File: src/rtl/seg7_scan_driver.sv
// rtl/seg7_scan_driver.sv - time-multiplexed N-digit hex 7-segment scan driver
module seg7_scan_driver #(
    parameter int N_DIGITS = 4,
    parameter int SCAN_DIV = 1000,
    parameter int CNT_W    = 16
) (
    input  logic                  clk,
    input  logic                  rst,
    input  logic                  en,
    input  logic [4*N_DIGITS-1:0] value,
    input  logic [N_DIGITS-1:0]   dp_in,
    input  logic                  blank_lz,
    output logic [7:0]            seg,
    output logic [N_DIGITS-1:0]   an,
    output logic                  frame_done
);

    localparam int IDX_W = (N_DIGITS > 1) ? $clog2(N_DIGITS) : 1;
    localparam logic [CNT_W-1:0] LAST_CNT = CNT_W'(SCAN_DIV - 1);
    localparam logic [IDX_W-1:0] LAST_IDX = IDX_W'(N_DIGITS - 1);

    logic [CNT_W-1:0]      cnt_q, cnt_d;
    logic [IDX_W-1:0]      idx_q, idx_d;
    logic [4*N_DIGITS-1:0] shadow_val_q, shadow_val_d;
    logic [N_DIGITS-1:0]   shadow_dp_q, shadow_dp_d;
    logic                  first_q, first_d;
    logic [7:0]            seg_q, seg_d;
    logic [N_DIGITS-1:0]   an_q, an_d;
    logic                  fd_q, fd_d;

    logic [4*N_DIGITS-1:0] src_val;
    logic [N_DIGITS-1:0]   src_dp;
    logic [3:0]            digit;
    logic                  dp_bit;
    logic                  upper_nz;
    logic                  blank;
    logic                  tick;
    logic                  wrap;

    function automatic logic [6:0] decode(input logic [3:0] h);
        case (h)
            4'h0: decode = 7'b0000001;
            4'h1: decode = 7'b1001111;
            4'h2: decode = 7'b0010010;
            4'h3: decode = 7'b0000110;
            4'h4: decode = 7'b1001100;
            4'h5: decode = 7'b0100100;
            4'h6: decode = 7'b0100000;
            4'h7: decode = 7'b0001111;
            4'h8: decode = 7'b0000000;
            4'h9: decode = 7'b0000100;
            4'hA: decode = 7'b0001000;
            4'hB: decode = 7'b1100000;
            4'hC: decode = 7'b0110001;
            4'hD: decode = 7'b1000010;
            4'hE: decode = 7'b0110000;
            default: decode = 7'b0111000;
        endcase
    endfunction

    always_comb begin
        cnt_d        = cnt_q;
        idx_d        = idx_q;
        shadow_val_d = shadow_val_q;
        shadow_dp_d  = shadow_dp_q;
        first_d      = first_q;
        seg_d        = 8'hFF;
        an_d         = '1;
        fd_d         = 1'b0;
        // The first enabled cycle after reset decodes straight from the inputs
        // so the very first slot already shows the frame being captured.
        src_val      = first_q ? value : shadow_val_q;
        src_dp       = first_q ? dp_in : shadow_dp_q;
        digit        = 4'h0;
        dp_bit       = 1'b0;
        upper_nz     = 1'b0;
        for (int i = 0; i < N_DIGITS; i++) begin
            if (IDX_W'(i) == idx_q) begin
                digit  = src_val[4*i +: 4];
                dp_bit = src_dp[i];
            end
            if (IDX_W'(i) >= idx_q && src_val[4*i +: 4] != 4'h0) begin
                upper_nz = 1'b1;
            end
        end
        blank = blank_lz && (idx_q != '0) && !upper_nz;
        tick  = (cnt_q == LAST_CNT);
        wrap  = tick && (idx_q == LAST_IDX);

        if (en) begin
            an_d  = ~(N_DIGITS'(1) << idx_q);
            seg_d = {blank ? 7'h7F : decode(digit), ~dp_bit};
            fd_d  = wrap;
            cnt_d = tick ? '0 : cnt_q + CNT_W'(1);
            if (tick) begin
                idx_d = (idx_q == LAST_IDX) ? '0 : idx_q + IDX_W'(1);
            end
            if (first_q || wrap) begin
                shadow_val_d = value;
                shadow_dp_d  = dp_in;
            end
            first_d = 1'b0;
        end
    end

    always_ff @(posedge clk) begin
        if (rst) begin
            cnt_q        <= '0;
            idx_q        <= '0;
            shadow_val_q <= '0;
            shadow_dp_q  <= '0;
            first_q      <= 1'b1;
            seg_q        <= 8'hFF;
            an_q         <= '1;
            fd_q         <= 1'b0;
        end else begin
            cnt_q        <= cnt_d;
            idx_q        <= idx_d;
            shadow_val_q <= shadow_val_d;
            shadow_dp_q  <= shadow_dp_d;
            first_q      <= first_d;
            seg_q        <= seg_d;
            an_q         <= an_d;
            fd_q         <= fd_d;
        end
    end

    assign seg        = seg_q;
    assign an         = an_q;
    assign frame_done = fd_q;

endmodule
File: config.mk
export PLATFORM = asap7
export DESIGN_NAME = seg7_scan_driver
export DESIGN_NICKNAME = d
export VERILOG_FILES = /design/src/rtl/seg7_scan_driver.sv
export SDC_FILE = /design/constraint.sdc
export NUM_CORES = 1
export LEC_CHECK = 0
export ABC_CLOCK_PERIOD_IN_PS = 380
export BUFFER_PORTS_ARGS = -buffer_cell BUFx2_ASAP7_75t_R
export CAP_MARGIN = 40
export CORE_AREA = 1 1 14.3 14.5
export CORNER = TC
export CTS_BUF_LIST = BUFx2_ASAP7_75t_R
export DETAILED_ROUTE_END_ITERATION = 8
export DIE_AREA = 0 0 15.3 15.5
export PLACE_DENSITY_LB_ADDON = 0.08
export SLEW_MARGIN = 20
export SYNTH_ARGS = -nofsm -noshare
export SYNTH_HDL_FRONTEND = slang
export SYNTH_SLANG_ARGS = --single-unit
File: constraint.sdc
# times in ps, capacitances in fF
create_clock -name clk -period 380 [get_ports clk]
set_clock_uncertainty 20 [all_clocks]
set_input_delay 19 -clock clk [delete_from_list [all_inputs] [get_ports clk]]
set_output_delay 19 -clock clk [all_outputs]
set_load 1 [all_outputs]
After elaboration in Yosys (flattened, before gate mapping):

Memory sizes are Yosys's and may differ from the RTL's. A register that Yosys moved wholly into a read port is not among the register bits.
Index checks and enable logic that the tools add are counted.

* bits in registers: 45
* latch bits: 0
* RAM bits: 0
* bits in read-only memories: 112
* input bits: 24
* output and inout bits: 13
* logic and storage cells: 57
* memories: 1

* add/subtract/negate cells: 2
* multiply operators: 0
* divide/modulo/power cells: 0
* $lt $le $gt $ge: 3
* eq/ne operators: 5
* shift-type cells: 1
* mux-type cells: 16
* bitwise logic cells: 3
* reduce and logical (&&, ||, !) cells: 18

Memories
* (name not given): words 16, width 7, rd ports 1, clocked after memory_dff 1, write ports 0, line 41 `case (h)`

Operator list (count)
* two-way mux 16 bit: 2
* two-way mux 4 bit: 5
* adder 16 x 1 -> 16 bit, second input constant: 1
* == test 16 x 10 -> 1 bit, second input constant: 1
* nonzero test 4 bit: 4
* two-way mux 1 bit: 8
* logical AND 1 bit: 6
* == test 2 bit, first input constant: 2
* greater-or-equal comparator 1 x 2 -> 1 bit, first input constant: 2
* NOT 4 bit: 1
* AND reduction 2 bit: 2
* left shift 1 x 2 -> 4 bit, first input constant: 1
* OR reduction 3 bit: 1
* adder 2 x 1 -> 2 bit, second input constant: 1
* == test 1 x 2 -> 1 bit, first input constant: 1
* == test 2 bit, second input constant: 1
* greater-or-equal comparator 2 bit, first input constant: 1
* zero test 2 bit: 1
* two-way mux 2 bit: 1
* NOT 1 bit: 2
* nonzero test 2 bit: 1
* OR reduction 2 bit: 1
* zero test 1 bit: 1
* logical OR 1 bit: 1

Logic depth before layout (Yosys ltp):

Gate-level depths: netlist (run 1).

* depth after elaboration: 10
* mapped depth: 9

Worst setup path after synthesis (run 1):

OpenSTA, ideal clock, no wires.

* path type: reg-to-reg
* from: register cnt_q[1]
* to: register cnt_q[12]
* library setup time: 17.3 ps
* arrival: 297.1 ps
* data required time: 342.7 ps
* path slack: 45.6 ps
* cell stages (with the launch flop): 7
* path buffers: 0
* clock period less this slack: 334.4 ps
* path through: DFFHQNx1 -> OR2x2 -> OR5x1 -> OR2x2 -> OR4x1 -> XOR2x2 -> AND2x2

* cells in the longest elaborated chain, start to end: 2
* elaborated cells on any way between the ends: 3

RTL lines
* from (decl): line 22 `logic [CNT_W-1:0] cnt_q, cnt_d;`
* from (signal assigned): line 117 `cnt_q <= cnt_d;`
* adder 16 x 1 -> 16 bit or == test 16 x 10 -> 1 bit (tied branches): line 94, 87
* two-way mux 16 bit *: line 94 `cnt_d = tick ? '0 : cnt_q + CNT_W'(1);`

Mark *: on every way between the ends. The rest lies on a longest branch, timed or not.
A chain may end at the register's enable or synchronous reset.

Worst setup path after layout (run 1):

* from: register cnt_q[1]
* to: register cnt_q[15]

Same word-level chain as after synthesis.

==> out/results.ini, run 1 <==
[run_status]
status = completed

[drt]
drcViolationCount = 0
dr.pass1.iters = 2
vias_per_cell = 5.84
wire_per_inst_um = 1.72
routed_wl_um = 906
drtIter0Drc = 43
vias = 3070
ant_nets = 0

[cells_and_area]
n_fill_cell = 887
final_area_um2 = 52.5
nets = 451
diodes = 0
fin_util_pct = 30.0
area_delta_synth_final_pct = 26.4
drive_gt1_share_pct = 49.1

[synth]
yosysTopAreaCell = DFFHQNx1
synth-simple-area-share_pct = 36.4
synth-compound-area-share_pct = 16.9
yosysUniqueCellTypes = 35
synth-xor-area-share_pct = 3.51
yosys_warnings = 1
yosys-top-cells-area = DFFHQNx1 36%, NAND2x1 8.6%, OA211x2 7.3%, AND2x2 4.2%, OR2x2 3.6%
ys_seq_area_share_pct = 36.5
ys_ff_latch = 52
postSynthCellCount = 321
syn-num-nets = 345
synth_most_common_cell = DFFHQNx1
synth_area_per_cell_um2 = 0.129
synthTopCellsByCount = 52 x DFFHQNx1, 41 x NAND2x1, 26 x OA211x2
synth_adder_area_share_pct = 0.316
synth_comb_area_leader = simple AND/OR/NAND/NOR gates
synth_top_area_share_pct = 36.5
async_reset_ff_share_pct = 0
synthFlopType = DFFHQNx1
syn_area_um2 = 41.6

[critical_path]
cp-end-kind = flop
crit_path_start_kind = flop
path_class = flop to flop
critical_path_arrival_ps = 400
cp_max_fo = 7
worstPathCellList = OR2x2 > OR5x1 > OR3x1 > OR5x1 > XNOR2x1 > NOR2x2 > BUFx2
critical_path.max_stage_delay_ps = 71
worst-path-buf-inv = 1
worstPathRequired_ps = 417
critPathSlowestCell = DFFHQNx1
cpLargestDelayFamily = simple AND/OR/NAND/NOR gates
crit_top_cell = OR5x1

[run]
drv_cap = 0

[placed_design]
gp_congestion = 0.518
port_buffers = 36
place_ws_ps = 30.6
placed_cell_area_um2 = 46.7
dpl.hpwl_um = 659

[die]
chipWidth_um = 15.3
core_um2 = 175
rows = 49
start_util_pct = 23.7
num_io_pins = 37
die_area_um2 = 237
die-height_um = 15.5

[power_and_ir_drop]
powerDensity_nw_per_um2 = 6310
ir_drop_mv = 1.33
p_leak_nw = 44.7
power_w = 0.000331

[hold_path]
hp-class = input port to flop

[sta]
fin_crit_sh_pct = 95.5
setup_tns_ps = 0
finalSetupViolCount = 0
worst_pin_slew_ps = 75.5
setup_ws_ps = 17.1
slew_viol_final = 0
hold_viol = 0
clock.fmax_mhz = 2760
grt_setup_unrepaired = no
slew_headroom_pct = 76.4
period_minus_slack_ps = 363

[grt]
grt_pass1_wl_mm = 1.46
grt_pass1_vias = 3055
track_usage_pct = 4.87
grt_max_degree = 35
grt_remaining_overflow = 0

[clock_network]
cts_root_buffer = BUFx2
cts_tree = built
path_clk_slew_ps = 52
numCtsBuffers = 5
clk_latency_ps = 63
clock_path_buffers = 2
cts.sinks = 52
cts_resized = 0
h-tree-depth = 2
postCtsSetupRepairBufs = 0

[cell families after synthesis]
| logic type | count (synthesis) |
|---|---|
| and+or+nand+nor | 160 |
| xor gates and xnor gates | 9 |
| AOI/OAI and AO/OA | 58 |
| DFF | 52 |
| buffers and inverters | 41 |
| adders and majority gates | 1 |
[state kept, by name, summed over array words and instances, names as in the netlist]
signal and count:
an 4, shadow_dp_q 4, shadow_val_q 16, cnt_q 16, seg 8, frame_done 1
first_q 1, idx_q 2
[final timing paths]
check                           startpoint        end  slack, ps  cells past startpoint
worst max-delay path              cnt_q[1]  cnt_q[15]         17                      7
worst min-delay path              dp_in[1]     seg[0]          8                      5
worst max register to register    cnt_q[1]  cnt_q[15]         17                      7
worst min register to register    cnt_q[2]   cnt_q[2]         45                      2
[routing by layer]
layer	GRT usage, %	vias to the layer above	wire length (µm)	share of wire (%)
M7	0	-	0	0
M6	0	0	0	0
M5	1.62	0	31	3.4
M4	1.67	28	41	4.5
M3	9.29	75	417	46
M2	11.2	1636	415	46
M1	-	1331	-	-
[where the power goes]
part           total [W]  leakage (nW)  switching (W)  internal [W]
logic          0.0000795          32.5      0.0000359     0.0000435
clock network  0.0000761         0.637      0.0000584     0.0000178
registers       0.000176          11.6     0.00000600      0.000170
total           0.000331          44.7       0.000100      0.000231
[final cells by class]
class                   count  area (µm²)  share of cell area [%]
clock inverters             3       0.467                   0.888
well taps                  98        2.86                    5.44
multi-input cells         228        23.7                    45.2
inverters                  21       0.919                    1.75
clock buffers               5       0.365                   0.694
repair buffers            119        9.01                    17.2
flip-flops and latches     52        15.2                    28.9
[worst reg2reg max path: stages (launching register included)]
cell,delay (ps)
DFFHQNx1,71
OR2x2,33
OR5x1,68
OR3x1,49
OR5x1,59
XNOR2x1,30
NOR2x2,11
BUFx2,18
[layout by cell type, fill, tap and decap left out, types with 2 or more instances in the layout]
cell	count
NOR2x1	13
AND3x1	16
BUFx3	13
DFFHQNx1	51
AND4x1	12
INVx1	21
OAI21x1	8
AND2x2	20
AND5x1	2
BUFx6f	2
OA21x2	3
BUFx2	109
OA211x2	26
OR4x1	9
XNOR2x2	3
AOI22x1	3
NOR3x1	4
OR3x1	17
AO31x2	2
AO221x1	5
NOR2x2	3
OR2x2	17
NAND2x1	41
XOR2x2	5
AO21x1	8
OR5x1	3
[through the flow]
step                hold WS (ps)  cells
floorplan                  -4.94    321
global placement            27.3    450
CTS                         4.68    526
global route                4.48    526
detailed placement          27.4    450
finish                      7.74    526
[repair_timing]
item | CTS | global route
hold buffers | 68 | 0
endpoints found under the setup margin | 0 | 0
hold endpoints to repair | 39 | 0
Power figures use the tool's default switching activity.
==> run 2, diff against run 1 <==
--- a/config.mk
+++ b/config.mk
@@ -5,15 +5,17 @@
 export SDC_FILE = /design/constraint.sdc
 export NUM_CORES = 1
 export LEC_CHECK = 0
+export ABC_AREA = 1
 export ABC_CLOCK_PERIOD_IN_PS = 380
 export BUFFER_PORTS_ARGS = -buffer_cell BUFx2_ASAP7_75t_R
 export CAP_MARGIN = 40
-export CORE_AREA = 1 1 14.3 14.5
+export CORE_AREA = 1 1 16 16.2
 export CORNER = TC
 export CTS_BUF_LIST = BUFx2_ASAP7_75t_R
 export DETAILED_ROUTE_END_ITERATION = 8
-export DIE_AREA = 0 0 15.3 15.5
+export DIE_AREA = 0 0 17 17.2
 export PLACE_DENSITY_LB_ADDON = 0.08
+export SKIP_LAST_GASP = 1
 export SLEW_MARGIN = 20
 export SYNTH_ARGS = -nofsm -noshare
 export SYNTH_HDL_FRONTEND = slang
==> run 2 against run 1 <==
  * Via count rose by 16%
  * Cell area rose by 19%
  * Flip-flop and latch count did not move
  * Non-clock buffer count fell by 4
  * Area after synthesis rose by 27%
  * Synthesized cell count rose by 32%
  * Sequential share of layout area fell by 4.6 points
  * Critical path depth rose by 2
  * Combinational power rose by 14%
  * Total power rose by 2.1%
  * Critical path type unchanged
  * Die area rose by 23%
==> out/results.ini, run 2 <==
[clock_network]
clk_latency_ps = 64  ; about the same
cts_resized = 0  ; unchanged
cts_tree = built
cts_root_buffer = BUFx2
h-tree-depth = 2  ; unchanged
postCtsSetupRepairBufs = 0  ; unchanged
clock_path_buffers = 2  ; unchanged
cts.sinks = 52  ; unchanged
numCtsBuffers = 5  ; unchanged
path_clk_slew_ps = 52  ; about the same

[run_status]
status = completed

[sta]
holdWs_ps = 7.99  ; +0.248 ps
period_minus_slack_ps = 345  ; -17.5 ps
hold_viol = 0  ; unchanged
clock.fmax_mhz = 2900  ; +5.1%
finalSetupViolCount = 0  ; unchanged
setup_ws_ps = 34.6  ; +17.5 ps
setup_tns_ps = 0  ; unchanged
slew_headroom_pct = 44.5  ; -32 points
slew_viol_final = 0  ; unchanged
grt_setup_unrepaired = no
worst_pin_slew_ps = 178  ; +102 ps
fin_crit_sh_pct = 90.9  ; -4.6 points

[cells_and_area]
drive_gt1_share_pct = 33.7  ; -15 points
nets = 548  ; +22%
diodes = 0  ; unchanged
final_cell_mix = 111 x BUFx2, 56 x NOR2x1, 55 x NAND2x1, 51 x DFFHQNx1
finalNonFillerCells = 637  ; +21%
area_delta_synth_final_pct = 18.8
n_fill_cell = 1114  ; +26%
mostFrequentLayoutCell = BUFx2

[hold_path]
hold_path_depth = 6  ; +1
min-delay-start = value[4]
min_to = shadow_val_q[4]
hp-class = input port to flop

[synth]
ys_ff_latch = 52  ; unchanged
synth_area_per_cell_um2 = 0.124  ; -4.0%
async_reset_ff_share_pct = 0  ; unchanged
yosysTopAreaCell = DFFHQNx1
ys_seq_area_share_pct = 28.8  ; -7.7 points
synth_top_area_share_pct = 28.8  ; -7.7 points
synthTopCellsByCount = 56 x NOR2x1, 55 x NAND2x1, 52 x DFFHQNx1
yosysUniqueCellTypes = 31  ; -11%
synth_most_common_cell = NOR2x1
syn-num-nets = 448  ; +30%
syn_area_um2 = 52.7  ; +27%
postSynthCellCount = 424  ; +32%
yosys-top-cells-area = DFFHQNx1 29%, NOR2x1 9.3%, NAND2x1 9.1%, AOI21x1 8.6%, NAND3x1 7.3%
yosys_warnings = 1  ; unchanged
synthFlopType = DFFHQNx1

[drt]
dr.pass1.iters = 2  ; unchanged
vias = 3575  ; +16%
wl_m3_um = 513  ; +23%
vias_per_cell = 5.61  ; -3.8%
wire_per_inst_um = 1.75  ; +1.7%
drtIter0Drc = 26  ; -40%
m2_length_um = 534  ; +29%
routed_wl_mm = 1.12  ; +23%
ant_nets = 0  ; unchanged
drcViolationCount = 0  ; unchanged
wl_m4_um = 50  ; +22%

[grt]
grt_max_degree = 42  ; +20%
grt_pass1_wl_mm = 1.79  ; +23%
grt_pass1_vias = 3570  ; +17%
grt_remaining_overflow = 0  ; unchanged
track_usage_pct = 4.85  ; -0.022 points

[critical_path]
reg2reg_depth = 9  ; +2
cp-end-kind = flop
critical_path_arrival_ps = 379  ; -21 ps
path_class = flop to flop
r2r_start = idx_q[0]
rrSetupSlack_ps = 35  ; +17 ps
cp_max_fo = 9  ; +2
r2r_end = seg[4]
worstPathRequired_ps = 414  ; -3 ps
crit_path_start_kind = flop

[die]
core_um2 = 226  ; +29%
rows = 56  ; +14%
die_area_um2 = 292  ; +23%
die-height_um = 17.2  ; +11%
num_io_pins = 37  ; unchanged
start_util_pct = 23.3  ; -0.45 points
chipWidth_um = 17  ; +11%

[placed_design]
numPlacedInstances = 559  ; +24%
place_ws_ps = 30.5  ; -0.130 ps
port_buffers = 36  ; unchanged
dpl.hpwl_um = 847  ; +29%
gp_congestion = 0.522  ; +0.83%

[run]
drv_cap = 0  ; unchanged

[power_and_ir_drop]
p_leak_nw = 49.9  ; +12%
powerDensity_nw_per_um2 = 5410  ; -14%
ir_drop_mv = 1.52  ; +14%

## run 2: per-layer routing
| metal | up-vias | global-route usage, % | part of all wire, % |
|---|---|---|---|
| M2 | 1909 | 12.2 | 48 |
| M4 | 21 | 1.58 | 4.5 |
| M7 | - | 0 | 0 |
| M1 | 1568 | - | - |
| M6 | 0 | 0 | 0 |
| M3 | 77 | 8.99 | 46 |
| M5 | 0 | 0.990 | 1.5 |
## run 2: worst max-delay path: stages (launching register included)
cell      delay, ps
DFFHQNx1         99
NAND2x1          58
NOR3x1           32
NOR2x1           23
NAND2x2          26
INVx4            17
NAND2x2          12
NOR2x1           17
OAI21x1          13
NAND2x1          16
## run 2: logic make-up (layout without fill, tap and decap cells)
group	after synthesis	after routing	share of synthesized area, %
xor gates and xnor gates	2	2	0.609
AOI/OAI and AO/OA	104	104	21.9
and+or+nand+nor	196	196	39.3
DFF	52	52	28.8
buffers and inverters	70	171	9.47
## run 2: what timing repair did
item	CTS	global route
hold endpoints to repair	46	0
setup endpoints to repair	0	0
hold buffers	70	0
## run 2: area by class of cell
| cell class | instances | area, µm² | share of cell area, % |
|---|---|---|---|
| clock buffer | 5 | 0.365 | 0.582 |
| clock inverter | 3 | 0.233 | 0.373 |
| tap | 112 | 3.27 | 5.22 |
| sequential | 52 | 15.2 | 24.3 |
| inverter | 48 | 2.38 | 3.80 |
| multi-input combinational | 302 | 32.5 | 52.0 |
| timing repair buffer | 115 | 8.63 | 13.8 |
## run 2: power by group
part / internal [W] / leakage (nW) / switching [W]
Sequential: 0.000168 / 11.5 / 0.00000439
Combinational: 0.0000363 / 37.7 / 0.0000542
Clock: 0.0000170 / 0.597 / 0.0000585
## run 2: stage by stage
step | utilization, % | power (W) | area [µm²]
floorplan | - | 0.000248 | 52.7
global placement | 25.1 | 0.000260 | 56.9
detailed placement | 25.1 | 0.000260 | 56.9
CTS | 27.7 | 0.000344 | 62.6
global route | 27.7 | 0.000354 | 62.6
finish | 27.7 | 0.000338 | 62.6
## run 2: worst max-delay path by stage
stage / start / slack [ps] / cells after the start / to
final: idx_q[0] / 35 / 9 / seg[4]
after detailed placement: idx_q[0] / 30 / 9 / seg[4]
after global placement: idx_q[0] / 31 / 9 / seg[4]
after CTS: idx_q[0] / 28 / 9 / seg[4]
after floorplan: first_q / 85 / 11 / seg[2]
after global routing: idx_q[0] / 14 / 9 / seg[4]
==> run 3, diff against run 2 <==
--- a/config.mk
+++ b/config.mk
@@ -8,7 +8,9 @@
 export ABC_AREA = 1
 export ABC_CLOCK_PERIOD_IN_PS = 380
 export BUFFER_PORTS_ARGS = -buffer_cell BUFx2_ASAP7_75t_R
-export CAP_MARGIN = 40
+export CAP_MARGIN = 20
+export CELL_PAD_IN_SITES_DETAIL_PLACEMENT = 0
+export CELL_PAD_IN_SITES_GLOBAL_PLACEMENT = 2
 export CORE_AREA = 1 1 16 16.2
 export CORNER = TC
 export CTS_BUF_LIST = BUFx2_ASAP7_75t_R
==> run 3 against run 2 <==
  * Combinational power is 2.8% higher
  * Total power is 3.0% higher
  * Global-route usage is 0.29 points higher
  * Maximum frequency is 4.5% lower
==> out/results.ini, run 3 (synthesis gave the netlist of run 2 again) <==
[clock_network]
cts_resized = 0  ; unchanged
cts_root_buffer = BUFx2
path_clk_slew_ps = 63  ; +11 ps
h-tree-depth = 2  ; unchanged
clk_latency_ps = 68  ; +4 ps
cts_tree = built
clock_path_buffers = 2  ; unchanged
cts.sinks = 52  ; unchanged
numCtsBuffers = 5  ; unchanged

[drt]
wl_m3_um = 585  ; +14%
vias = 3689  ; +3.2%
wl_m4_um = 51  ; +2.0%
drtIter0Drc = 33  ; +27%
drcViolationCount = 0  ; unchanged
routed_wl_mm = 1.20  ; +7.2%
m2_length_um = 535  ; +0.19%
dr.pass1.iters = 3  ; +1
ant_nets = 0  ; unchanged
vias_per_cell = 5.74  ; +2.2%
wire_per_inst_um = 1.86  ; +6.2%

[power_and_ir_drop]
power_w = 0.000349  ; +3.0%
p_leak_nw = 50.6  ; +1.6%
powerDensity_nw_per_um2 = 5520  ; +2.0%
ir_drop_mv = 1.34  ; -12%

[cells_and_area]
nets = 554  ; +1.1%
mostFrequentLayoutCell = BUFx2
diodes = 0  ; unchanged
drive_gt1_share_pct = 34.5  ; +0.75 points
finalNonFillerCells = 643  ; +0.94%
area_delta_synth_final_pct = 20.0
final_cell_mix = 119 x BUFx2, 56 x NOR2x1, 55 x NAND2x1, 51 x DFFHQNx1

[placed_design]
place_ws_ps = 30.6  ; +0.189 ps
port_buffers = 36  ; unchanged
dpl.hpwl_um = 893  ; +5.4%
gp_congestion = 0.527  ; +0.94%
numPlacedInstances = 557  ; -0.36%

[run]
drv_cap = 0  ; unchanged

[run_status]
status = completed

[grt]
grt_remaining_overflow = 0  ; unchanged
grt_max_degree = 42  ; unchanged
grt_pass1_wl_mm = 1.87  ; +4.5%
track_usage_pct = 5.14  ; +0.29 points
grt_pass1_vias = 3660  ; +2.5%

[sta]
period_minus_slack_ps = 362  ; +16.4 ps
grt_setup_unrepaired = no
clock.fmax_mhz = 2760  ; -4.5%
hold_viol = 0  ; unchanged
fin_crit_sh_pct = 95.2  ; +4.3 points
setup_ws_ps = 18.2  ; -16.4 ps
holdWs_ps = 7.53  ; -0.455 ps
finalSetupViolCount = 0  ; unchanged
setup_tns_ps = 0  ; unchanged
slew_viol_final = 0  ; unchanged
slew_headroom_pct = 41.2  ; -3.2 points
worst_pin_slew_ps = 188  ; +10.3 ps

[critical_path]
cp-end-kind = flop
rrSetupSlack_ps = 18  ; -16 ps
critical_path_arrival_ps = 394  ; +15 ps
cp_max_fo = 40  ; +31
worstPathRequired_ps = 413  ; about the same
crit_path_start_kind = flop
path_class = flop to flop

[die]
die-height_um = 17.2  ; unchanged
die_area_um2 = 292  ; unchanged
chipWidth_um = 17  ; unchanged
num_io_pins = 37  ; unchanged
rows = 56  ; unchanged
core_um2 = 226  ; unchanged
start_util_pct = 23.3  ; unchanged

[hold_path]
hp-class = input port to flop

-- run 3: what timing repair did --
action | CTS | global route
setup buffers | 0 | 0
endpoints found under the hold margin | 37 | 1
hold buffers | 77 | 1
-- run 3: path summary, 6_finish.rpt --
kind                  from          endpoint  cells past startpoint
setup / recovery  cnt_q[6]  shadow_val_q[12]                      9
hold / removal          en          cnt_q[2]                      6
setup reg to reg  cnt_q[6]  shadow_val_q[12]                      9
hold reg to reg   cnt_q[2]          cnt_q[2]                      1
-- run 3: per-stage QoR --
stage	instance area (µm²)	util, %
final	63.2	27.9
after global routing	63.2	27.9
after CTS	63.1	27.9
after detailed placement	56.8	25.1
after global placement	56.8	25.1
after floorplan	52.7	-
-- run 3: cell type report --
class	count	area, µm²
Clock inverter	3	0.321
Tap cell	112	3.27
Fill cell	1135	163
Inverter	48	2.38
Timing Repair Buffer	121	9.16
Clock buffer	5	0.365
Sequential cell	52	15.2
Multi-Input combinational cell	302	32.5
-- run 3: report_power, final --
part | leakage, nW | internal (W) | switching (W)
Combinational | 38.4 | 0.0000380 | 0.0000550
Clock | 0.750 | 0.0000190 | 0.0000635
Sequential | 11.5 | 0.000168 | 0.00000478
Total | 50.6 | 0.000225 | 0.000123
-- run 3: critical path: stages (launching register included) --
cell,delay (ps)
DFFHQNx1,74
NOR2x1,31
NAND2x1,23
NOR2x1,17
NAND3x1,31
OAI21x1,17
BUFx10,33
AO21x1,39
AOI21x1,13
BUFx2,22
-- run 3: routing by layer --
layer / share of wire (%) / vias up / track usage [%]
M7: 0 / - / 0
M6: 0 / 0 / 0
M5: 2.0 / 0 / 1.18
M4: 4.3 / 26 / 1.36
M3: 49 / 81 / 10.4
M2: 45 / 2002 / 12.1
M1: - / 1580 / -
